Note: the PDK is modified. The flow below ran on ASAP7 with modified .lib files, in which the cells' delays, pin capacitances and power were randomly rescaled. The results are therefore not those of the original ASAP7. The other PDK files (.lef, .gds, wire RC) are unchanged.

`src/rtl/hazard_detect_pkg.sv`:
```
// Shared opcode, hazard-code and shadow-entry definitions for the ID-stage hazard detector.
package hazard_detect_pkg;

  localparam int unsigned OP_W  = 7;
  localparam int unsigned REG_W = 5;
  localparam int unsigned HZ_W  = 3;

  localparam logic [OP_W-1:0] LOAD   = 7'b0000011;
  localparam logic [OP_W-1:0] STORE  = 7'b0100011;
  localparam logic [OP_W-1:0] BRANCH = 7'b1100011;
  localparam logic [OP_W-1:0] OP     = 7'b0110011;
  localparam logic [OP_W-1:0] OP_IMM = 7'b0010011;
  localparam logic [OP_W-1:0] JAL    = 7'b1101111;
  localparam logic [OP_W-1:0] JALR   = 7'b1100111;
  localparam logic [OP_W-1:0] LUI    = 7'b0110111;
  localparam logic [OP_W-1:0] AUIPC  = 7'b0010111;

  localparam logic [HZ_W-1:0] HZ_NONE     = 3'd0;
  localparam logic [HZ_W-1:0] HZ_EX_RS1   = 3'd1;
  localparam logic [HZ_W-1:0] HZ_EX_RS2   = 3'd2;
  localparam logic [HZ_W-1:0] HZ_MEM_RS1  = 3'd3;
  localparam logic [HZ_W-1:0] HZ_MEM_RS2  = 3'd4;
  localparam logic [HZ_W-1:0] HZ_EX_BOTH  = 3'd5;
  localparam logic [HZ_W-1:0] HZ_MEM_BOTH = 3'd6;

  // One in-flight destination shadow (EX or MEM slot)
  typedef struct packed {
    logic             vld;
    logic [REG_W-1:0] rd;
    logic [OP_W-1:0]  op;
  } stage_entry_t;

  // Ops whose result only exists on the MEM path (load data, link value)
  function automatic logic late_result(input logic [OP_W-1:0] op);
    return (op == LOAD) || (op == JAL) || (op == JALR);
  endfunction

  function automatic logic [HZ_W-1:0] hz_code(input logic m1, input logic m2,
                                               input logic [HZ_W-1:0] c1,
                                               input logic [HZ_W-1:0] c2,
                                               input logic [HZ_W-1:0] cboth);
    if (m1 && m2) return cboth;
    if (m1)       return c1;
    if (m2)       return c2;
    return HZ_NONE;
  endfunction

endpackage

```
`src/rtl/hazard_detect_src_use_decode.sv`:
```
// Opcode decode of which register fields an RV32I instruction reads and writes.
module src_use_decode
  import hazard_detect_pkg::*;
(
  input  logic [OP_W-1:0] op,
  output logic            uses_rs1,
  output logic            uses_rs2,
  output logic            writes_rd
);

  always_comb begin
    uses_rs1  = 1'b1;
    uses_rs2  = 1'b0;
    writes_rd = 1'b1;
    case (op)
      LUI, AUIPC, JAL: uses_rs1 = 1'b0;
      OP:              uses_rs2 = 1'b1;
      STORE, BRANCH: begin
        uses_rs2  = 1'b1;
        writes_rd = 1'b0;
      end
      default: ;
    endcase
  end

endmodule

```
`src/rtl/hazard_detect.sv`:
```
// ID-stage hazard detector: EX/MEM destination shadow, forwarding codes and load/link stall.
module hazard_detect
  import hazard_detect_pkg::*;
#(
  parameter int unsigned STALL_CNT_W = 32
) (
  input  logic                   clk,
  input  logic                   rst,
  input  logic                   id_valid,
  input  logic [OP_W-1:0]        id_op,
  input  logic [REG_W-1:0]       id_rs1,
  input  logic [REG_W-1:0]       id_rs2,
  input  logic [REG_W-1:0]       id_rd,
  input  logic                   flush,
  output logic                   is_hazard1,
  output logic [HZ_W-1:0]        hazard_reg1,
  output logic                   is_hazard2,
  output logic [HZ_W-1:0]        hazard_reg2,
  output logic [OP_W-1:0]        mem_op,
  output logic                   stall,
  output logic [STALL_CNT_W-1:0] stall_count
);

  stage_entry_t ex_q, mem_q;

  logic id_uses_rs1, id_uses_rs2, id_writes_unused;
  logic ex_writes, ex_rs1_unused, ex_rs2_unused;
  logic mem_writes, mem_rs1_unused, mem_rs2_unused;

  src_use_decode u_id_dec (
    .op        (id_op),
    .uses_rs1  (id_uses_rs1),
    .uses_rs2  (id_uses_rs2),
    .writes_rd (id_writes_unused)
  );

  src_use_decode u_ex_dec (
    .op        (ex_q.op),
    .uses_rs1  (ex_rs1_unused),
    .uses_rs2  (ex_rs2_unused),
    .writes_rd (ex_writes)
  );

  src_use_decode u_mem_dec (
    .op        (mem_q.op),
    .uses_rs1  (mem_rs1_unused),
    .uses_rs2  (mem_rs2_unused),
    .writes_rd (mem_writes)
  );

  logic ex_wr, mem_wr;
  logic match_ex_rs1, match_ex_rs2, match_mem_rs1, match_mem_rs2;

  // x0 never matches because a zero rd never qualifies as a write
  always_comb begin
    ex_wr  = ex_q.vld  && (ex_q.rd  != '0) && ex_writes;
    mem_wr = mem_q.vld && (mem_q.rd != '0) && mem_writes;

    match_ex_rs1  = id_valid && id_uses_rs1 && ex_wr && (ex_q.rd == id_rs1);
    match_ex_rs2  = id_valid && id_uses_rs2 && ex_wr && (ex_q.rd == id_rs2);
    match_mem_rs1 = id_valid && id_uses_rs1 && mem_wr && (mem_q.rd == id_rs1) && !match_ex_rs1;
    match_mem_rs2 = id_valid && id_uses_rs2 && mem_wr && (mem_q.rd == id_rs2) && !match_ex_rs2;

    hazard_reg1 = hz_code(match_ex_rs1, match_ex_rs2, HZ_EX_RS1, HZ_EX_RS2, HZ_EX_BOTH);
    hazard_reg2 = hz_code(match_mem_rs1, match_mem_rs2, HZ_MEM_RS1, HZ_MEM_RS2, HZ_MEM_BOTH);
    is_hazard1  = (hazard_reg1 != HZ_NONE);
    is_hazard2  = (hazard_reg2 != HZ_NONE);

    stall = !flush && (match_ex_rs1 || match_ex_rs2) && late_result(ex_q.op);
  end

  assign mem_op = mem_q.op;

  always_ff @(posedge clk) begin
    if (rst) begin
      ex_q        <= '0;
      mem_q       <= '0;
      stall_count <= '0;
    end else begin
      mem_q <= ex_q;
      if (flush || stall) begin
        ex_q <= '0;
      end else begin
        ex_q <= '{vld: id_valid, rd: id_rd, op: id_op};
      end
      if (stall && (stall_count != {STALL_CNT_W{1'b1}})) begin
        stall_count <= stall_count + STALL_CNT_W'(1);
      end
    end
  end

endmodule

```
`config.mk`:
```
export PLATFORM = asap7
export DESIGN_NAME = hazard_detect
export DESIGN_NICKNAME = d
export VERILOG_FILES = /design/src/rtl/hazard_detect_pkg.sv /design/src/rtl/hazard_detect_src_use_decode.sv /design/src/rtl/hazard_detect.sv
export SDC_FILE = /design/constraint.sdc
export NUM_CORES = 1
export LEC_CHECK = 0
export ABC_AREA = 1
export BC_NLDM_LIB_FILES = /design/modified/asap7sc7p5t_AO_RVT_FF_nldm_211120.lib /design/modified/asap7sc7p5t_INVBUF_RVT_FF_nldm_220122.lib /design/modified/asap7sc7p5t_OA_RVT_FF_nldm_211120.lib /design/modified/asap7sc7p5t_SIMPLE_RVT_FF_nldm_211120.lib /design/modified/asap7sc7p5t_SEQ_RVT_FF_nldm_220123.lib
export BUFFER_PORTS_ARGS = -buffer_cell BUFx2_ASAP7_75t_R
export CAP_MARGIN = 30
export CORE_UTILIZATION = 45
export CORNER = BC
export CTS_BUF_LIST = BUFx4_ASAP7_75t_R BUFx8_ASAP7_75t_R
export DETAILED_ROUTE_END_ITERATION = 7
export GPL_ROUTABILITY_DRIVEN = 1
export GPL_TIMING_DRIVEN = 0
export PLACE_DENSITY = 0.76
export SLEW_MARGIN = 20
export SYNTH_ARGS = -nofsm -noshare
export SYNTH_HDL_FRONTEND = slang
export SYNTH_SLANG_ARGS = --single-unit
```
`constraint.sdc`:
```
# times in ps, capacitances in fF
create_clock -name clk -period 290 [get_ports clk]
set_input_delay 29 -clock clk [delete_from_list [all_inputs] [get_ports clk]]
set_output_delay 29 -clock clk [all_outputs]
set_load 5 [all_outputs]
```
`asap7_excerpts/config.mk`:
```
# Excerpt of asap7/config.mk
# The design's config.mk overrides what is set with ?=.
export DONT_USE_CELLS          = *x1p*_ASAP7* *xp*_ASAP7*
export DONT_USE_CELLS          += SDF* ICG*
export MIN_ROUTING_LAYER       ?= M2
export MIN_CLK_ROUTING_LAYER   ?= M4
export MAX_ROUTING_LAYER       ?= M7
```
`asap7_excerpts/tech.lef`:
```
# Excerpt of asap7/lef/asap7_tech_1x_201209.lef
LAYER M2
  TYPE ROUTING ;
  DIRECTION HORIZONTAL ;
  WIDTH 0.018 ;
  PITCH 0.045 0.036 ;
END M2
LAYER M3
  TYPE ROUTING ;
  DIRECTION VERTICAL ;
  PITCH 0.036 ;
  WIDTH 0.018 ;
END M3
LAYER M4
  TYPE ROUTING ;
  DIRECTION HORIZONTAL ;
  PITCH 0.048 ;
  WIDTH 0.024 ;
END M4
LAYER M5
  TYPE ROUTING ;
  DIRECTION VERTICAL ;
  PITCH 0.048 ;
  WIDTH 0.024 ;
END M5
LAYER M6
  TYPE ROUTING ;
  DIRECTION HORIZONTAL ;
  PITCH 0.064 ;
  WIDTH 0.032 ;
END M6
LAYER M7
  TYPE ROUTING ;
  DIRECTION VERTICAL ;
  PITCH 0.064 ;
  WIDTH 0.032 ;
  TYPE ROUTING ;
  DIRECTION VERTICAL ;
END M7
# Excerpt of asap7/lef/asap7sc7p5t_28_R_1x_220121a.lef
SITE asap7sc7p5t
  CLASS CORE ;
  SIZE 0.054 BY 0.270 ;
END asap7sc7p5t
```
`asap7_excerpts/setRC.tcl`:
```
# Excerpt of asap7/setRC.tcl
# kohm/um and fF/um, for estimates until the routed wires are extracted.
set_layer_rc -layer M2 -resistance 4.62311E-02 -capacitance 1.84542E-01
set_layer_rc -layer M3 -resistance 3.63251E-02 -capacitance 1.53955E-01
set_layer_rc -layer M4 -resistance 2.03083E-02 -capacitance 1.89434E-01
set_layer_rc -layer M5 -resistance 1.93005E-02 -capacitance 1.71593E-01
set_layer_rc -layer M6 -resistance 1.18619E-02 -capacitance 1.76146E-01
set_layer_rc -layer M7 -resistance 1.25311E-02 -capacitance 1.47030E-01
set_wire_rc -signal -resistance 3.23151E-02 -capacitance 1.73323E-01
set_wire_rc -clock -resistance 5.13971E-02 -capacitance 1.44549E-01
```
`asap7_excerpts/modified/cells.lib`:
```
/* modified .lib (not the original values) */
/* Excerpt of the modified library that the flow read. Cells: for some kinds of gate, the type with
   the most instances after synthesis of the first run. It also covers part of the worst setup path
   after synthesis of the first run. Delay tables are given for some arcs of that path, cut to the
   rows and columns near its slews and loads. Where several tables fit an arc's edges, the slowest
   sets its delay; tables that set no delay on this path are left out. Further tables are examples,
   with their first few index points only. Units and nominal conditions, the same in each file, are
   given once. Everything else is left out. */
/* /design/modified/asap7sc7p5t_AO_RVT_FF_nldm_211120.lib (modified) */
library (asap7sc7p5t_AO_RVT_FF_nldm_211120) {
  delay_model : table_lookup;
  capacitive_load_unit (1,ff);
  leakage_power_unit : "1pW";
  time_unit : "1ps";
  voltage_unit : "1V";
  input_threshold_pct_fall : 50;
  input_threshold_pct_rise : 50;
  nom_voltage : 0.77;
  output_threshold_pct_fall : 50;
  output_threshold_pct_rise : 50;
  slew_lower_threshold_pct_fall : 10;
  slew_lower_threshold_pct_rise : 10;
  slew_upper_threshold_pct_fall : 90;
  slew_upper_threshold_pct_rise : 90;
  lu_table_template (delay_template_7x7_x1) {
    variable_1 : input_net_transition;
    variable_2 : total_output_net_capacitance;
  }
  power_lut_template (power_template_7x7_x1) {
    variable_1 : input_transition_time;
    variable_2 : total_output_net_capacitance;
  }
  cell (AOI211x1_ASAP7_75t_R) {
    area : 0.17496;
    pin (Y) {
      direction : output;
      function : "(!A1 * !B * !C) + (!A2 * !B * !C)";
      timing () {
        related_pin : "C";
        timing_sense : negative_unate;
        timing_type : combinational;
        when : "(!A1 * A2 * !B)";
        cell_rise (delay_template_7x7_x1) {
          index_1 ("5, 10, 20");
          index_2 ("0.72, 1.44");
          values ( \
            "8.62876, 11.4695", \
            "9.93695, 12.7942", \
            "12.3936, 15.6823" \
          );
        }
      }
    }
    pin (A1) {
      direction : input;
      capacitance : 0.695985;
      rise_capacitance : 0.689396;
      fall_capacitance : 0.695985;
    }
    pin (A2) {
      direction : input;
      capacitance : 0.75772;
      rise_capacitance : 0.745702;
      fall_capacitance : 0.75772;
    }
    pin (B) {
      direction : input;
      capacitance : 0.741055;
      rise_capacitance : 0.728659;
      fall_capacitance : 0.741055;
    }
    pin (C) {
      direction : input;
      capacitance : 0.805357;
      rise_capacitance : 0.805357;
      fall_capacitance : 0.804103;
    }
  }
  cell (AOI21x1_ASAP7_75t_R) {
    area : 0.11664;
    leakage_power () {
      value : 105.03;
    }
    pin (Y) {
      direction : output;
      function : "(!A1 * !B) + (!A2 * !B)";
      internal_power () {
        related_pin : "B";
        when : "(!A1 * !A2)";
        rise_power (power_template_7x7_x1) {
          index_1 ("5, 10");
          index_2 ("0.36, 0.72");
          values ( \
            "0.305312, 0.309807", \
            "0.300174, 0.302668" \
          );
        }
      }
    }
    pin (A1) {
      direction : input;
      capacitance : 0.94224;
      rise_capacitance : 0.929693;
      fall_capacitance : 0.94224;
    }
    pin (A2) {
      direction : input;
      capacitance : 0.828225;
      rise_capacitance : 0.827518;
      fall_capacitance : 0.828225;
    }
    pin (B) {
      direction : input;
      capacitance : 0.943631;
      rise_capacitance : 0.943631;
      fall_capacitance : 0.941739;
    }
  }
}
/* /design/modified/asap7sc7p5t_INVBUF_RVT_FF_nldm_220122.lib (modified) */
library (asap7sc7p5t_INVBUF_RVT_FF_nldm_211120) {
  lu_table_template (delay_template_7x7_x1) {
    variable_1 : input_net_transition;
    variable_2 : total_output_net_capacitance;
  }
  cell (BUFx2_ASAP7_75t_R) {
    area : 0.0729;
    leakage_power () {
      value : 234.842;
    }
    pin (Y) {
      direction : output;
      function : "A";
    }
    pin (A) {
      direction : input;
      capacitance : 0.525108;
      rise_capacitance : 0.525108;
      fall_capacitance : 0.524802;
    }
  }
  cell (BUFx6f_ASAP7_75t_R) {
    area : 0.1458;
    pin (Y) {
      direction : output;
      function : "A";
      timing () {
        related_pin : "A";
        timing_sense : positive_unate;
        timing_type : combinational;
        cell_rise (delay_template_7x7_x1) {
          index_1 ("40, 80");
          index_2 ("2.88, 5.76, 11.52");
          values ( \
            "25.1432, 27.4984, 31.5156", \
            "31.179, 33.6739, 37.8253" \
          );
        }
      }
    }
    pin (A) {
      direction : input;
      capacitance : 1.21318;
      rise_capacitance : 1.21318;
      fall_capacitance : 1.20995;
    }
  }
  cell (INVx1_ASAP7_75t_R) {
    area : 0.04374;
    leakage_power () {
      value : 67.1894;
    }
    pin (Y) {
      direction : output;
      function : "!A";
      timing () {
        related_pin : "A";
        timing_sense : negative_unate;
        timing_type : combinational;
        cell_rise (delay_template_7x7_x1) {
          index_1 ("5, 10, 20");
          index_2 ("0.72, 1.44");
          values ( \
            "5.5599, 7.67398", \
            "7.14212, 9.4742", \
            "9.38125, 12.479" \
          );
        }
      }
    }
    pin (A) {
      direction : input;
      capacitance : 0.670042;
      rise_capacitance : 0.670004;
      fall_capacitance : 0.670042;
    }
  }
}
/* /design/modified/asap7sc7p5t_OA_RVT_FF_nldm_211120.lib (modified) */
library (asap7sc7p5t_OA_RVT_FF_nldm_211120) {
  lu_table_template (delay_template_7x7_x1) {
    variable_1 : input_net_transition;
    variable_2 : total_output_net_capacitance;
  }
  cell (OAI21x1_ASAP7_75t_R) {
    area : 0.11664;
    leakage_power () {
      value : 144.688;
    }
    pin (Y) {
      direction : output;
      function : "(!A1 * !A2) + (!B)";
      timing () {
        related_pin : "A1";
        timing_sense : negative_unate;
        timing_type : combinational;
        cell_rise (delay_template_7x7_x1) {
          index_1 ("5, 10, 20");
          index_2 ("0.72, 1.44");
          values ( \
            "10.1401, 12.6883", \
            "12.1423, 14.6505", \
            "15.4837, 18.5861" \
          );
        }
      }
    }
    pin (A1) {
      direction : input;
      capacitance : 1.1029;
      rise_capacitance : 1.1029;
      fall_capacitance : 1.09018;
    }
    pin (A2) {
      direction : input;
      capacitance : 0.960239;
      rise_capacitance : 0.959073;
      fall_capacitance : 0.960239;
    }
    pin (B) {
      direction : input;
      capacitance : 1.22721;
      rise_capacitance : 1.22666;
      fall_capacitance : 1.22721;
    }
  }
}
/* /design/modified/asap7sc7p5t_SIMPLE_RVT_FF_nldm_211120.lib (modified) */
library (asap7sc7p5t_SIMPLE_RVT_FF_nldm_250407) {
  lu_table_template (delay_template_7x7) {
    variable_1 : input_net_transition;
    variable_2 : total_output_net_capacitance;
  }
  power_lut_template (power_template_7x7) {
    variable_1 : input_transition_time;
    variable_2 : total_output_net_capacitance;
  }
  cell (AND2x2_ASAP7_75t_R) {
    area : 0.08748;
    cell_leakage_power : 117.892;
    leakage_power () {
      value : 117.892;
    }
    pin (Y) {
      direction : output;
      function : "(A * B)";
      timing () {
        related_pin : "A";
        timing_sense : positive_unate;
        timing_type : combinational;
        cell_rise (delay_template_7x7) {
          index_1 ("5, 10");
          index_2 ("1.44, 2.88");
          values ( \
            "19.7907, 23.1795", \
            "21.1117, 24.4972" \
          );
        }
      }
    }
    pin (A) {
      direction : input;
      capacitance : 0.458077;
      rise_capacitance : 0.458077;
      fall_capacitance : 0.448931;
    }
    pin (B) {
      direction : input;
      capacitance : 0.467379;
      rise_capacitance : 0.466673;
      fall_capacitance : 0.467379;
    }
  }
  cell (NAND2x1_ASAP7_75t_R) {
    area : 0.08748;
    cell_leakage_power : 135.822;
    leakage_power () {
      value : 135.822;
    }
    pin (Y) {
      direction : output;
      function : "(!A) + (!B)";
    }
    pin (A) {
      direction : input;
      capacitance : 1.13293;
      rise_capacitance : 1.13293;
      fall_capacitance : 1.09758;
    }
    pin (B) {
      direction : input;
      capacitance : 1.13458;
      rise_capacitance : 1.13289;
      fall_capacitance : 1.13458;
    }
  }
  cell (NAND2x2_ASAP7_75t_R) {
    area : 0.1458;
    pin (Y) {
      direction : output;
      function : "(!A) + (!B)";
      timing () {
        related_pin : "B";
        timing_sense : negative_unate;
        timing_type : combinational;
        cell_rise (delay_template_7x7) {
          index_1 ("40, 80");
          index_2 ("5.76, 11.52, 23.04");
          values ( \
            "28.4559, 39.8096, 58.9791", \
            "38.2828, 53.2029, 76.0741" \
          );
        }
      }
    }
    pin (A) {
      direction : input;
      capacitance : 2.20404;
      rise_capacitance : 2.20404;
      fall_capacitance : 2.138;
    }
    pin (B) {
      direction : input;
      capacitance : 2.33285;
      rise_capacitance : 2.32885;
      fall_capacitance : 2.33285;
    }
  }
  cell (NAND3x2_ASAP7_75t_R) {
    area : 0.2916;
    pin (Y) {
      direction : output;
      function : "(!A) + (!B) + (!C)";
      timing () {
        related_pin : "A";
        timing_sense : negative_unate;
        timing_type : combinational;
        cell_rise (delay_template_7x7) {
          index_1 ("10, 20, 40, 80, 160");
          index_2 ("1.44, 2.88, 5.76");
          values ( \
            "11.1412, 13.8028, 18.9275", \
            "14.2495, 17.5925, 23.0155", \
            "18.7484, 23.0517, 30.1156", \
            "25.596, 31.1508, 40.4147", \
            "36.497, 43.7276, 55.7747" \
          );
        }
      }
    }
    pin (A) {
      direction : input;
      capacitance : 3.03565;
      rise_capacitance : 3.02501;
      fall_capacitance : 3.03565;
    }
    pin (B) {
      direction : input;
      capacitance : 2.96199;
      rise_capacitance : 2.96199;
      fall_capacitance : 2.86773;
    }
    pin (C) {
      direction : input;
      capacitance : 2.74817;
      rise_capacitance : 2.74817;
      fall_capacitance : 2.64603;
    }
  }
  cell (NOR2x1_ASAP7_75t_R) {
    area : 0.08748;
    cell_leakage_power : 59.6348;
    leakage_power () {
      value : 59.6348;
    }
    pin (Y) {
      direction : output;
      function : "(!A * !B)";
    }
    pin (A) {
      direction : input;
      capacitance : 0.947813;
      rise_capacitance : 0.915893;
      fall_capacitance : 0.947813;
    }
    pin (B) {
      direction : input;
      capacitance : 0.960645;
      rise_capacitance : 0.960645;
      fall_capacitance : 0.95894;
    }
  }
  cell (NOR2x2_ASAP7_75t_R) {
    area : 0.1458;
    pin (Y) {
      direction : output;
      function : "(!A * !B)";
      timing () {
        related_pin : "A";
        timing_sense : negative_unate;
        timing_type : combinational;
        cell_fall (delay_template_7x7) {
          index_1 ("40, 80, 160");
          index_2 ("5.76, 11.52");
          values ( \
            "32.9591, 45.2858", \
            "42.9681, 59.1333", \
            "56.307, 77.6954" \
          );
        }
      }
      timing () {
        related_pin : "B";
        timing_sense : negative_unate;
        timing_type : combinational;
        cell_fall (delay_template_7x7) {
          index_1 ("10, 20, 40");
          index_2 ("5.76, 11.52");
          values ( \
            "19.1948, 29.513", \
            "23.7777, 34.2453", \
            "30.4007, 43.3726" \
          );
        }
      }
    }
    pin (A) {
      direction : input;
      capacitance : 1.83423;
      rise_capacitance : 1.77374;
      fall_capacitance : 1.83423;
    }
    pin (B) {
      direction : input;
      capacitance : 1.93712;
      rise_capacitance : 1.93712;
      fall_capacitance : 1.93345;
    }
  }
  cell (OR2x2_ASAP7_75t_R) {
    area : 0.08748;
    cell_leakage_power : 221.074;
    leakage_power () {
      value : 221.074;
    }
    pin (Y) {
      direction : output;
      function : "(A) + (B)";
      timing () {
        related_pin : "A";
        timing_sense : positive_unate;
        timing_type : combinational;
        cell_rise (delay_template_7x7) {
          index_1 ("5, 10, 20");
          index_2 ("1.44, 2.88");
          values ( \
            "26.1392, 30.4494", \
            "28.9953, 33.2943", \
            "34.3782, 38.6771" \
          );
        }
      }
    }
    pin (A) {
      direction : input;
      capacitance : 0.57986;
      rise_capacitance : 0.567126;
      fall_capacitance : 0.57986;
    }
    pin (B) {
      direction : input;
      capacitance : 0.577762;
      rise_capacitance : 0.577762;
      fall_capacitance : 0.577186;
    }
  }
  cell (XOR2x2_ASAP7_75t_R) {
    area : 0.16038;
    cell_leakage_power : 216.076;
    leakage_power () {
      value : 216.076;
    }
    pin (Y) {
      direction : output;
      function : "(A * !B) + (!A * B)";
      timing () {
        related_pin : "A";
        timing_sense : non_unate;
        timing_type : combinational;
        cell_rise (delay_template_7x7) {
          index_1 ("5, 10");
          index_2 ("1.44, 2.88, 5.76");
          values ( \
            "34.7369, 38.6246, 45.2426", \
            "36.9435, 40.8373, 47.454" \
          );
        }
      }
      internal_power () {
        related_pin : "B";
        rise_power (power_template_7x7) {
          index_1 ("5, 10");
          index_2 ("1.44, 2.88, 5.76");
          values ( \
            "1.12892, 1.14071, 1.16017", \
            "1.11823, 1.13241, 1.1478" \
          );
        }
      }
    }
    pin (A) {
      direction : input;
      capacitance : 0.836494;
      rise_capacitance : 0.771724;
      fall_capacitance : 0.836494;
    }
    pin (B) {
      direction : input;
      capacitance : 0.908662;
      rise_capacitance : 0.908662;
      fall_capacitance : 0.903168;
    }
  }
}
/* /design/modified/asap7sc7p5t_SEQ_RVT_FF_nldm_220123.lib (modified) */
library (asap7sc7p5t_SEQ_RVT_FF_nldm_220123) {
  lu_table_template (delay_template_7x7) {
    variable_1 : input_net_transition;
    variable_2 : total_output_net_capacitance;
  }
  power_lut_template (passive_power_template_7x1) {
    variable_1 : input_transition_time;
  }
  cell (DFFHQNx1_ASAP7_75t_R) {
    area : 0.2916;
    leakage_power () {
      value : 197.414;
    }
    pin (QN) {
      direction : output;
      function : "IQN";
      timing () {
        related_pin : "CLK";
        timing_sense : non_unate;
        timing_type : rising_edge;
        cell_rise (delay_template_7x7) {
          index_1 ("5, 10");
          index_2 ("1.44, 2.88, 5.76");
          values ( \
            "45.2452, 51.8901, 63.0124", \
            "47.1155, 53.7681, 64.9153" \
          );
        }
      }
    }
    pin (CLK) {
      direction : input;
      capacitance : 0.448929;
      rise_capacitance : 0.445006;
      fall_capacitance : 0.448929;
      internal_power () {
        when : "(!D * !QN)";
        fall_power (passive_power_template_7x1) {
          index_1 ("5, 10");
          values ( \
            "0.985416, 0.977462" \
          );
        }
      }
    }
    pin (D) {
      direction : input;
      capacitance : 0.534361;
      rise_capacitance : 0.534361;
      fall_capacitance : 0.53256;
    }
    ff (IQN,IQNN) {
      clocked_on : "CLK";
      next_state : "!D";
    }
  }
}
```
(results with the modified .lib)
# Yosys cells after proc, flatten, opt, wreduce, memory -nomap -nowiden

Cells that the tools add are included.

Register bits: 58
Input port bits: 26
Output and inout bits: 48

Add/subtract/negate cells: 1
Equality and inequality tests: 18
Muxes and demuxes: 28
Reduce and logical (&&, ||, !) cells: 37

Operator list:

| operator                | number |
|---|---|
| $eq A7 B7 Y1 const B    | 6 |
| $mux W3                 | 12 |
| $eq A7 B6 Y1 const B    | 5 |
| $add A32 B1 Y32 const B | 1 |
| $ne A32 B32 Y1 const B  | 1 |
| $logic_and A1 B1 Y1     | 21 |
| $eq A5 B5 Y1            | 4 |
| $mux W1                 | 16 |
| $reduce_bool A5 Y1      | 2 |
| $eq A7 B2 Y1 const B    | 1 |
| $eq A7 B5 Y1 const B    | 1 |
| $reduce_bool A3 Y1      | 2 |
| $reduce_or A2 Y1        | 3 |
| $reduce_or A3 Y1        | 2 |
| $logic_or A1 B1 Y1      | 4 |
| $logic_not A1 Y1        | 3 |

# Logic depth before layout (Yosys ltp)

Gate-level depths: netlist of the first run.

Word-level depth: 17
Gate-level depth with buffers: 11
Depth with buffers taken out: 11

# Modules after synthesis

From an unflattened synthesis of the first run, not the netlist that was laid out.

Cell total of the unflattened synthesis: 526
Area total of the unflattened synthesis: 61.382 um2

Modules (own cells, without submodules):

| module         | instances | cells each | area an instance (um2) | sequential area each (um2) |
|---|---|---|---|---|
| hazard_detect  | 1         | 475        | 56.177                 | 16.913 |
| src_use_decode | 3         | 17         | 1.735                  | 0.000 |

# Least setup slack after synthesis of the first run

OpenSTA, ideal clock, no wires.

Kind: flip-flop to flip-flop
Start: reg stall_count[0]
End: reg stall_count[25]
Data arrival time: 295.1 ps
Path slack: -21.8 ps
Cell stages (with the launch flop): 10
Buffers on the path: 1
Period minus slack after synthesis: 311.8 ps
Cells stage by stage: DFFHQNx1 > NOR2x2 > NAND3x2 > NOR2x2 > NAND3x2 > NOR2x2 > NAND2x2 > BUFx6f > AOI21x1 > AOI211x1

Longest elaborated chain between the ends: 2
Elaborated cells on any way between the ends: 3
Classes of those cells: add/sub (1); eq/ne (1); reduce/logical (1)

RTL lines:

| item                                                                    | line                | text |
|---|---|---|
| start: declaration                                                      | hazard_detect.sv:21 | `output logic [STALL_CNT_W-1:0] stall_count` |
| start signal: assignment                                                | hazard_detect.sv:87 | `stall_count <= stall_count + STALL_CNT_W'(1);` |
| parallel branches: the longest is 2 deep, another holds $add A32 B1 Y32 | n/a                 |  |

Parallel ways; which one is timed is not known.
A chain may end at the register's enable or synchronous reset.

# Final worst setup path of the first run

Start: reg ex_q[8] in the netlist's numbering
End: out is_hazard2

Longest elaborated chain between the ends: 14
Elaborated cells on any way between the ends: 26
Classes of those cells: eq/ne (2); mux (11); reduce/logical (13)

RTL lines:

| item                              | line                    | text |
|---|---|---|
| start: declaration                | hazard_detect.sv:24     | `stage_entry_t ex_q, mem_q;` |
| start signal: assignment          | hazard_detect.sv:84     | `ex_q <= '{vld: id_valid, rd: id_rd, op: id_op};` |
| $reduce_bool A5 Y1                | hazard_detect.sv:56     | `ex_wr = ex_q.vld && (ex_q.rd != '0) && ex_writes;` |
| $logic_and A1 B1 Y1 (2 in series) | hazard_detect.sv:56     |  |
| $logic_and A1 B1 Y1 (2 in series) | hazard_detect.sv:60     | `match_ex_rs2 = id_valid && id_uses_rs2 && ex_wr && (ex_q.rd == id_rs2);` |
| $logic_not A1 Y1                  | hazard_detect.sv:62     | `match_mem_rs2 = id_valid && id_uses_rs2 && mem_wr && (mem_q.rd == id_rs2) && !match_ex_rs2;` |
| $logic_and A1 B1 Y1               | hazard_detect.sv:62     |  |
| $mux W1 (2 in series)             | hazard_detect_pkg.sv:44 | `if (m2) return c2;` |
| $mux W1                           | hazard_detect_pkg.sv:43 | `if (m1) return c1;` |
| $mux W3                           | hazard_detect_pkg.sv:45 | `return HZ_NONE;` |
| $mux W3                           | hazard_detect_pkg.sv:44 |  |
| $mux W3 (*)                       | hazard_detect_pkg.sv:43 |  |
| $reduce_bool A3 Y1 (*)            | hazard_detect.sv:67     | `is_hazard2 = (hazard_reg2 != HZ_NONE);` |
| end: declaration                  | hazard_detect.sv:17     | `output logic is_hazard2,` |

Every way passes the cells marked *; elsewhere a longest branch is shown, timed or not. The select of a mux whose other input is x is not followed.

# Use of the excerpt's cells after synthesis of the first run

Instances and area:

| cell type        | number | area (um2) |
|---|---|---|
| INVx1            | 73     | 3.193 |
| DFFHQNx1         | 58     | 16.913 |
| AOI21x1          | 48     | 5.599 |
| NOR2x1           | 45     | 3.937 |
| NAND2x1          | 35     | 3.062 |
| AOI211x1         | 33     | 5.774 |
| XOR2x2           | 27     | 4.330 |
| AND2x2           | 21     | 1.837 |
| BUFx2            | 13     | 0.948 |
| NOR2x2           | 6      | 0.875 |
| OAI21x1          | 5      | 0.583 |
| NAND3x2          | 2      | 0.583 |
| BUFx6f           | 2      | 0.292 |
| NAND2x2          | 1      | 0.146 |
| OR2x2            | 1      | 0.087 |
| other types (12) | 58     | 6.896 |
| all cells        | 428    | 55.054 |

# Slew, load and delay along the worst setup path after synthesis of the first run

OpenSTA, ideal clock, no wires.

Kind: flip-flop to flip-flop
Clock arrival at the launching flip-flop: 0.0 ps

Arc by arc:

| cell type | pins    | edge in and out | input slew (ps) | fanout | load capacitance (fF) | arc delay (ps) |
|---|---|---|---|---|---|---|
| DFFHQNx1  | CLK->QN | rise->rise      | 0.0             | 4      | 4.29                  | 55.4 |
| NOR2x2    | A->Y    | rise->fall      | 41.2            | 5      | 5.97                  | 33.7 |
| NAND3x2   | A->Y    | fall->rise      | 39.6            | 4      | 4.59                  | 27.1 |
| NOR2x2    | B->Y    | rise->fall      | 32.8            | 7      | 7.55                  | 31.8 |
| NAND3x2   | A->Y    | fall->rise      | 40.5            | 5      | 5.30                  | 29.1 |
| NOR2x2    | B->Y    | rise->fall      | 35.5            | 8      | 7.80                  | 33.3 |
| NAND2x2   | B->Y    | fall->rise      | 43.2            | 10     | 9.05                  | 35.9 |
| BUFx6f    | A->Y    | rise->rise      | 45.9            | 10     | 8.28                  | 30.2 |
| AOI21x1   | A2->Y   | rise->fall      | 17.1            | 1      | 0.80                  | 8.1 |
| AOI211x1  | C->Y    | fall->rise      | 15.4            | 1      | 0.53                  | 10.5 |

Data arrival time: 295.1 ps
Required time: 273.3 ps
Path slack: -21.8 ps

(results with the modified .lib)
==> results.cfg, run 1 <==
[outcome]
outcome = complete, but fails checks
failed_checks = setup timing

[critical_path]
worst_r2r_endpoint = ex_q[4]
rr_worst_depth = 11
worst_setup_path_end_kind = output pin
critPathMaxFanout = 4
worstReg2RegStart = ex_q[8]
worst_ep_required_time_ps = 261
path_class = flip-flop to output pin
cp.arrival_ps = 304
regToRegSetupSlack_ps = -17
worstSetupStartpointType = flip-flop

[power]
static-leakage-power_nw = 90.2
peakVddDrop_mv = 5.02
total_power_mw = 0.693
p_per_area_nw_per_um2 = 9690

[layout]
area_delta_synth_final_pct = 30.0
final_layout_size_suffix_gt1_frac = 0.445
mostFrequentLayoutCell = BUFx2_ASAP7_75t_R
num-nets-final = 603
top_library_cells_by_usage_in_the_layout_fill_and_taps_aside = BUFx2_ASAP7_75t_R (99), INVx1_ASAP7_75t_R (69), DFFHQNx1_ASAP7_75t_R (56)
final_cell_count_no_fill = 662
antenna_cells_inserted = 0

[drt]
wl_m2_um = 404
drt_drc_violations_left = 0
detailed_route_wire_length_um = 1110
detail_route.first_pass.iterations = 3
wl_m3_um = 576
drt-wirelength-per-cell_um = 1.68
dr_wl_m4_um = 98
detail-route-antenna-nets = 0
detailroute.via_count = 3987
first_iter_violations = 83
route.detailed.vias_per_inst = 6.02

[clock_network]
clock-sinks = 58
cts.root.buffer_cell = BUFx4_ASAP7_75t_R
cts_max_path_buffers = 2
cts_buffers = 9
cts_tree = built
clock_tree.htree_level_count = 3
worst_skew_pair.late_latency_ps = 63
clk_pin_slew_worst_paths_ps = 21

[synth]
post_synth_num_cell_types = 27
synth_compound_gate_area_share = 0.244
post_synth_and_or_nand_nor_area_fraction = 0.252
synth.cell_area_um2 = 55.1
ys_warn_count = 1
postSynthAreaPerCell_um2 = 0.129
ys_seq_area_frac = 0.307
synth.ff_latch_count = 58
synth_comb_area_leader = simple AND/OR/NAND/NOR gates
synth-adder-area-share = 0
synth.net_count = 454
netlist_instances = 428
synth_xor_xnor_area_share = 0.102

[timing]
worst_slew_pin_slew_ps = 56.8
drv_slew = 0
fmaxAchievable_ghz = 3.00
layout_min_cycle_time_ps = 333
finClkSkew_ps = 4.28
layout_worst_path_cycle_share = 1.15
rsz0062_at_grt = true
rel_slew_slack = 0.823
hold_viol_final = 0
timing.final.ws_setup_ps = -43.2
summed_negative_setup_slack_over_all_endpoints_ps = -589
finalSetupViolCount = 46

[floorplanning]
core_area_um2 = 119
die_w_um = 13.1
dieArea_um2 = 171
floorplan.io_pins = 74
chipHeight_um = 13.1
std_cell_rows = 40
floorplan.initialDensity = 0.463

[global_route]
grt_max_degree = 12
grt-ovfl-total = 0
grtUsageTotal = 0.0829
grt_pass1_vias = 3931
grt_pass1_wl_um = 1780

[hold_path]
hold_path_startpoint = id_op[6]
worst_hold_path.endpoint = ex_q[6]
depth_of_the_worst_hold_timing_path = 3
hp-class = input pin to flip-flop

[placed_design]
port_buffer_count = 72
gpl.final_weighted_congestion = 0.556
pre_cts_ws_ps = -56.4
dp_hpwl_um = 813
dpl.cell_count = 580

[run]
cap_violations = 0
worst max-delay path by stage:
| stage | startpoint | end | slack (ps) | cells past startpoint |
|---|---|---|---|---|
| after CTS | ex_q[8] | is_hazard2 | -48 | 8 |
| after floorplan | stall_count[0] | stall_count[25] | -21 | 9 |
| after detailed placement | stall_count[0] | stall_count[25] | -56 | 9 |
| final | ex_q[8] | is_hazard2 | -43 | 9 |
| after global routing | ex_q[8] | is_hazard2 | -54 | 9 |
| after global placement | stall_count[0] | stall_count[25] | -55 | 9 |
cells in the mapped netlist:
library cell          count  share of area
AND2x2_ASAP7_75t_R       21          0.033
BUFx6f_ASAP7_75t_R        2         0.0053
OR2x2_ASAP7_75t_R         1         0.0016
NOR3x1_ASAP7_75t_R        2         0.0058
AND4x1_ASAP7_75t_R        2         0.0037
BUFx4_ASAP7_75t_R         1         0.0019
INVx2_ASAP7_75t_R         5         0.0053
NAND3x1_ASAP7_75t_R      11          0.032
BUFx2_ASAP7_75t_R        13          0.017
AO31x2_ASAP7_75t_R        2         0.0085
XOR2x2_ASAP7_75t_R       27          0.079
AO21x1_ASAP7_75t_R        9          0.014
AOI21x1_ASAP7_75t_R      48           0.10
AND3x1_ASAP7_75t_R       12          0.019
NOR2x1_ASAP7_75t_R       45          0.072
NAND2x2_ASAP7_75t_R       1         0.0026
NAND3x2_ASAP7_75t_R       2          0.011
INVx1_ASAP7_75t_R        73          0.058
NAND2x1_ASAP7_75t_R      35          0.056
DFFHQNx1_ASAP7_75t_R     58           0.31
XNOR2x2_ASAP7_75t_R       8          0.023
NOR2x2_ASAP7_75t_R        6          0.016
AOI211x1_ASAP7_75t_R     33           0.10
OAI21x1_ASAP7_75t_R       5          0.011
INVx3_ASAP7_75t_R         1         0.0013
AOI221x1_ASAP7_75t_R      1         0.0037
BUFx3_ASAP7_75t_R         4         0.0064
where the power goes:
group	switching, mW	internal [mW]
Sequential	0.00396	0.410
Clock	0.119	0.0933
Combinational	0.0278	0.0395
metrics by stage:
step | hold slack [ps] | area [um^2] | util
after floorplan | 33.0 | 55.1 | -
final | 4.23 | 71.6 | 0.602
after detailed placement | 45.2 | 62.7 | 0.527
after global placement | 44.3 | 62.7 | 0.527
after global routing | 2.51 | 71.6 | 0.602
after CTS | 0.694 | 68.7 | 0.578
kinds of logic (layout without fill, tap and decap cells):
logic type / Yosys count / in the layout
simple gates: 138 / 138
buf+inv: 99 / 253
compound gates: 98 / 98
flops: 58 / 58
xor+xnor: 35 / 35
area by class of cell:
cell class,count,area [um^2]
fill,564,47.4
multi-input combinational,271,33.8
sequential,58,16.9
timing repair buffer,138,11.6
inverter,79,3.65
tap,80,2.33
buffer,20,1.87
clock buffer,9,0.919
clock inverter,7,0.510
sequential cells by signal (all words and copies together) (netlist names):
| signal | cells |
|---|---|
| ex_q | 13 |
| mem_op | 7 |
| mem_q | 6 |
| stall_count | 32 |
worst max-delay path: stages, from the launching register on:
cell and delay (ps):
DFFHQNx2_ASAP7_75t_R 62, XOR2x2_ASAP7_75t_R 35, NAND2x1_ASAP7_75t_R 11, NOR2x1_ASAP7_75t_R 20, NAND3x1_ASAP7_75t_R 25, BUFx3_ASAP7_75t_R 24, AND2x4_ASAP7_75t_R 21, INVx2_ASAP7_75t_R 6
NAND2x1_ASAP7_75t_R 10, BUFx3_ASAP7_75t_R 24
layer usage:
| metal | track usage | share of wire | vias up |
|---|---|---|---|
| M1 | - | - | 1649 |
| M2 | 0.169 | 0.36 | 2118 |
| M3 | 0.176 | 0.52 | 174 |
| M4 | 0.0329 | 0.088 | 46 |
| M5 | 0.0251 | 0.031 | 0 |
| M6 | 0 | 0 | 0 |
| M7 | 0 | 0 | - |
timing repair:
| item | CTS | global route |
|---|---|---|
| hold endpoints to repair | 17 | 1 |
| resized for setup | 22 | 35 |
| hold buffers | 26 | 1 |
| cloned | 0 | 3 |
| setup buffers | 21 | 16 |
| pin swaps | 20 | 19 |
| setup endpoints to repair | 39 | 49 |
No activity file was read; power rests on OpenSTA's default activity.
==> run 2: changes to the inputs <==
clock period = 280 ps   (was 290 ps; I/O delays follow)
(results with the modified .lib)
==> run 2 against run 1 <==
  * The run still ends with setup timing unresolved
  * Worst hold slack lost 0.34 ps
  * First-iteration DRC count shrank 72%
  * Via count shrank 0.55%
  * Global-route usage shrank 0.13 points
  * Count of clock-buffer cells in the layout grew 3
  * Sequential cell count is the same
  * Largest power group unchanged
==> results.cfg, run 2 (synthesized netlist as in run 1, its figures left out) <==
[layout]
antenna_cells_inserted = 0
mostFrequentLayoutCell = BUFx2_ASAP7_75t_R
num-nets-final = 606
top_library_cells_by_usage_in_the_layout_fill_and_taps_aside = BUFx2_ASAP7_75t_R (102), INVx1_ASAP7_75t_R (71), DFFHQNx1_ASAP7_75t_R (56)
largest-register = stall_count
multiInputGateArea_um2 = 33.3
area_delta_synth_final_pct = 29.5
postLayoutCellArea_um2 = 71.3
regArea_um2 = 16.9
final_layout_size_suffix_gt1_frac = 0.446
largest_reg_flops = 32
final_layout_fill_cell_count = 564

[placed_design]
gpl.final_weighted_congestion = 0.547
pre_cts_ws_ps = -67.9
area_of_placed_instances_um2 = 62.8
dp_hpwl_um = 810
port_buffer_count = 72

[global_route]
groute.layer.m2.usage = 0.170
top_usage_layer = M3
m3_usage = 0.174
grt-ovfl-total = 0
grt_util_m4 = 0.0267
grt_max_degree = 11
grt_pass1_vias = 3905
grtUsageTotal = 0.0816
grt_pass1_wl_um = 1760

[clock_network]
clk_pin_slew_worst_paths_ps = 19
cts_tree = built
clock_tree.htree_level_count = 3
worst_skew_pair.late_latency_ps = 61
cts_max_path_buffers = 2
cts.root.buffer_cell = BUFx4_ASAP7_75t_R
clock-sinks = 58
cts_buffers = 9

[floorplanning]
die_w_um = 13.1
floorplan.initialDensity = 0.463
std_cell_rows = 40
floorplan.io_pins = 74
dieArea_um2 = 171
core_area_um2 = 119
chipHeight_um = 13.1

[critical_path]
path_class = flip-flop to output pin
critPathMaxFanout = 4
cp.arrival_ps = 300
worst_ep_required_time_ps = 252
worst_setup_path_end_kind = output pin
worstSetupStartpointType = flip-flop

[timing]
worst_slew_pin_slew_ps = 54.7
hold_viol_final = 0
drv_slew = 0
layout_worst_path_cycle_share = 1.17
rsz0062_at_grt = true
layout_min_cycle_time_ps = 328
finalSetupViolCount = 35
fmaxAchievable_ghz = 3.05
finClkSkew_ps = 4.05
timing.final.ws_setup_ps = -47.6
rel_slew_slack = 0.829

[drt]
first_iter_violations = 23
detailed_route_wire_length_um = 1110
route.detailed.vias_per_inst = 5.96
detail-route-antenna-nets = 0
detail_route.first_pass.iterations = 4
drt_drc_violations_left = 0
drt-wirelength-per-cell_um = 1.67
detailroute.via_count = 3965

[hold_path]
hp-class = input pin to flip-flop

[outcome]
outcome = complete, but fails checks
failed_checks = setup timing

[power]
static-leakage-power_nw = 90.5
p_per_area_nw_per_um2 = 10400
peakVddDrop_mv = 5.13

[run]
cap_violations = 0
## run 2: changes by cell type in the layout (fill, tap and decap cells not counted), sizes merged
cell	delta
INV	-3
BUF	+6
## run 2: repair_timing
item / in CTS / in global routing
cloned: 0 / 3
hold endpoints to repair: 17 / 1
gates resized for setup: 19 / 18
endpoints found under the setup margin: 40 / 38
pin swaps: 18 / 14
setup buffers: 26 / 15
hold buffers: 24 / 1
## run 2: worst paths after layout
check	start	to	slack (ps)	cells after the start
hold / removal	id_op[5]	ex_q[5]	4	3
hold reg to reg	stall_count[24]	stall_count[24]	47	1
setup reg to reg	stall_count[7]	stall_count[15]	-9	9
setup / recovery	ex_q[10]	is_hazard2	-48	10
## run 2: power breakdown
group | switching [mW] | internal, mW
clock | 0.110 | 0.136
combinational | 0.0269 | 0.0370
sequential | 0.00403 | 0.425
total | 0.141 | 0.599
## run 2: metal layers
layer / vias to the layer above / routed length, um
M1: 1655 / -
M2: 2090 / 410
M3: 180 / 573
M4: 40 / 93
M5: 0 / 31
M6: 0 / 0
M7: - / 0
## run 2: through the flow
stage | TNS, ps | hold slack, ps | std cells | util | total power, mW
after floorplan | -667 | 32.0 | 428 | - | 0.484
after global routing | -846 | 1.61 | 665 | 0.599 | 0.755
final | -519 | 3.88 | 665 | 0.599 | 0.739
after CTS | -374 | 1.90 | 646 | 0.581 | 0.741
after detailed placement | -1747 | 46.7 | 580 | 0.527 | 0.499
after global placement | -1670 | 44.4 | 580 | 0.527 | 0.499
## run 2: area by class of cell
class / instances / area share
plain buffers: 20 / 0.0274
clock inverters: 4 / 0.00409
multi-input cells: 271 / 0.467
inverters: 79 / 0.0503
well taps: 80 / 0.0327
repair buffers: 141 / 0.161
clock buffers: 12 / 0.0192
flip-flops and latches: 58 / 0.238
## run 2: critical path, cell delays in order, from the launching register on
cell and delay, ps:
DFFHQNx1_ASAP7_75t_R 60, BUFx3_ASAP7_75t_R 25, NAND2x1_ASAP7_75t_R 8, INVx1_ASAP7_75t_R 8, AO31x2_ASAP7_75t_R 16, AOI21x1_ASAP7_75t_R 12
NAND3x1_ASAP7_75t_R 28, BUFx6f_ASAP7_75t_R 26, NAND3x2_ASAP7_75t_R 12, NAND2x1_ASAP7_75t_R 15, BUFx3_ASAP7_75t_R 25
==> run 3: changes to the inputs <==
CORE_MARGIN = 1.2   (was default)
(results with the modified .lib)
==> run 3 against run 2 <==
  * The flow still finishes with violations (setup timing)
  * Global-route usage shrank 0.35 points
  * Critical path type unchanged
  * Maximum frequency shrank 0.67%
  * Utilization grew 0.11 points
  * Critical path depth shrank 1
  * Die area grew 6.2%
  * Clock skew shrank 0.19 ps
  * Worst hold slack lost 2.4 ps
  * Via count shrank 0.86%
  * Sequential cell count is the same
  * Power shrank 2.5%
  * Routed wire length grew 2.5%
  * Sequential share of layout area is essentially flat
  * Critical endpoint unchanged
==> results.cfg, run 3 (synthesized netlist as in run 1, its figures left out) <==
[hold_path]
hp-class = input pin to flip-flop
hold_path_startpoint = id_op[1]
depth_of_the_worst_hold_timing_path = 3

[placed_design]
dp_hpwl_um = 821
gpl.final_weighted_congestion = 0.573
dpl.cell_count = 580
pre_cts_ws_ps = -67.2
port_buffer_count = 72

[layout]
largest_reg_flops = 32
post-route-util = 0.600
top_library_cells_by_usage_in_the_layout_fill_and_taps_aside = BUFx2_ASAP7_75t_R (98), INVx1_ASAP7_75t_R (71), DFFHQNx1_ASAP7_75t_R (56)
multiInputGateArea_um2 = 34.0
antenna_cells_inserted = 0
largest-register = stall_count
mostFrequentLayoutCell = BUFx2_ASAP7_75t_R
regArea_um2 = 16.9
area_delta_synth_final_pct = 29.7
final_cell_count_no_fill = 658
num-nets-final = 600
final_layout_fill_cell_count = 551
final_layout_size_suffix_gt1_frac = 0.438

[drt]
wl_m3_um = 585
drt-wirelength-per-cell_um = 1.73
route.detailed.vias_per_inst = 5.97
detailed_route_wire_length_um = 1140
first_iter_violations = 72
dr_wl_m4_um = 97
drt_drc_violations_left = 0
wl_m2_um = 418
detail-route-antenna-nets = 0
detailroute.via_count = 3931
detail_route.first_pass.iterations = 4

[critical_path]
path_class = flip-flop to output pin
worstReg2RegStart = ex_q[7]
cp.arrival_ps = 302
worst_path_dominant_cell_family = simple AND/OR/NAND/NOR gates
cp-startpoint = ex_q[7]
critPathMaxStageDelay_ps = 59
rr_worst_depth = 11
path_buf_inv = 3
worstSetupStartpointType = flip-flop
worst-path-stages = 9
critPathMaxFanout = 4
critical-path-slowest-cell = DFFHQNx1_ASAP7_75t_R
worst_setup_path_end_kind = output pin
timing.critical_path.cells = XOR2x2, NAND2x1, NOR2x1, NAND3x1, BUFx3, AND2x4, INVx2, NAND2x1, BUFx3
worst_ep_required_time_ps = 252

[clock_network]
clock-sinks = 58
cts_buffers = 9
cts_tree = built
cts_max_path_buffers = 2
cts.root.buffer_cell = BUFx4_ASAP7_75t_R
clk_pin_slew_worst_paths_ps = 19
clock_tree.htree_level_count = 3
worst_skew_pair.late_latency_ps = 63

[timing]
fin_worst_hold_slack_ps = 1.45
timing.final.ws_setup_ps = -49.8
rsz0062_at_grt = true
hold_viol_final = 0
rel_slew_slack = 0.834
finalSetupViolCount = 45
drv_slew = 0
layout_worst_path_cycle_share = 1.18
fmaxAchievable_ghz = 3.03
worst_slew_pin_slew_ps = 53.2
finClkSkew_ps = 3.86
layout_min_cycle_time_ps = 330

[floorplanning]
dieArea_um2 = 181
core_area_um2 = 119
die_w_um = 13.5
floorplan.io_pins = 74
chipHeight_um = 13.5
floorplan.initialDensity = 0.463
std_cell_rows = 40

[power]
peakVddDrop_mv = 4.63
static-leakage-power_nw = 89.8
total_power_mw = 0.721
p_per_area_nw_per_um2 = 10100

[global_route]
grt_pass1_wl_um = 1800
grt-ovfl-total = 0
grt_max_degree = 11
grt_pass1_vias = 3924
grtUsageTotal = 0.0781

[outcome]
outcome = complete, but fails checks
failed_checks = setup timing

[run]
cap_violations = 0
-- run 3: changes by cell type in the layout (fill, tap and decap cells not counted), moves of 3 or more --
cell                delta
BUFx2_ASAP7_75t_R      -4
AND2x2_ASAP7_75t_R    -10
AND2x4_ASAP7_75t_R    +10
BUFx6f_ASAP7_75t_R     +3
BUFx3_ASAP7_75t_R      -5
-- run 3: area by class of cell --
cell class,count,share of cell area
multi-input cells,271,0.475
flip-flops and latches,58,0.237
repair buffers,136,0.159
inverters,79,0.0502
well taps,80,0.0327
plain buffers,19,0.0249
clock buffers,10,0.0153
clock inverters,5,0.00510
-- run 3: path summary, 6_finish.rpt --
path,to,slack (ps)
worst max-delay path,is_hazard2,-50
worst min-delay path,ex_q[1],1
worst max register to register,stall_count[6],-15
worst min register to register,stall_count[24],46
-- run 3: routing by layer --
layer,track usage,up-vias,share of wire
M7,0,-,0
M6,0,0,0
M5,0.0258,0,0.032
M4,0.0314,46,0.085
M3,0.161,187,0.51
M2,0.162,2056,0.37
M1,-,1642,-
-- run 3: repair_timing --
action,in CTS,in global routing
resized for setup,27,26
hold endpoints to repair,18,1
setup buffers,23,16
cloned,0,3
setup endpoints to repair,39,52
pin swaps,21,30
hold buffers,25,1
-- run 3: worst min-delay path, delay by kind of cell --
family,cells,cell delay (ps)
buffers and inverters,2,33
AND/OR/NAND/NOR,1,18
-- run 3: power breakdown --
group	total (mW)	internal (mW)	leakage [nW]	switching (mW)
Combinational	0.0681	0.0397	74.5	0.0283
Sequential	0.429	0.425	12.6	0.00415
Clock	0.224	0.111	2.76	0.113
Total	0.721	0.576	89.8	0.145
-- run 3: metrics by stage --
stage	area, um^2	TNS (ps)
after floorplan	55.2	-667
after global placement	62.8	-1674
after detailed placement	62.8	-1720
after CTS	68.9	-490
after global routing	71.4	-1238
final	71.4	-745
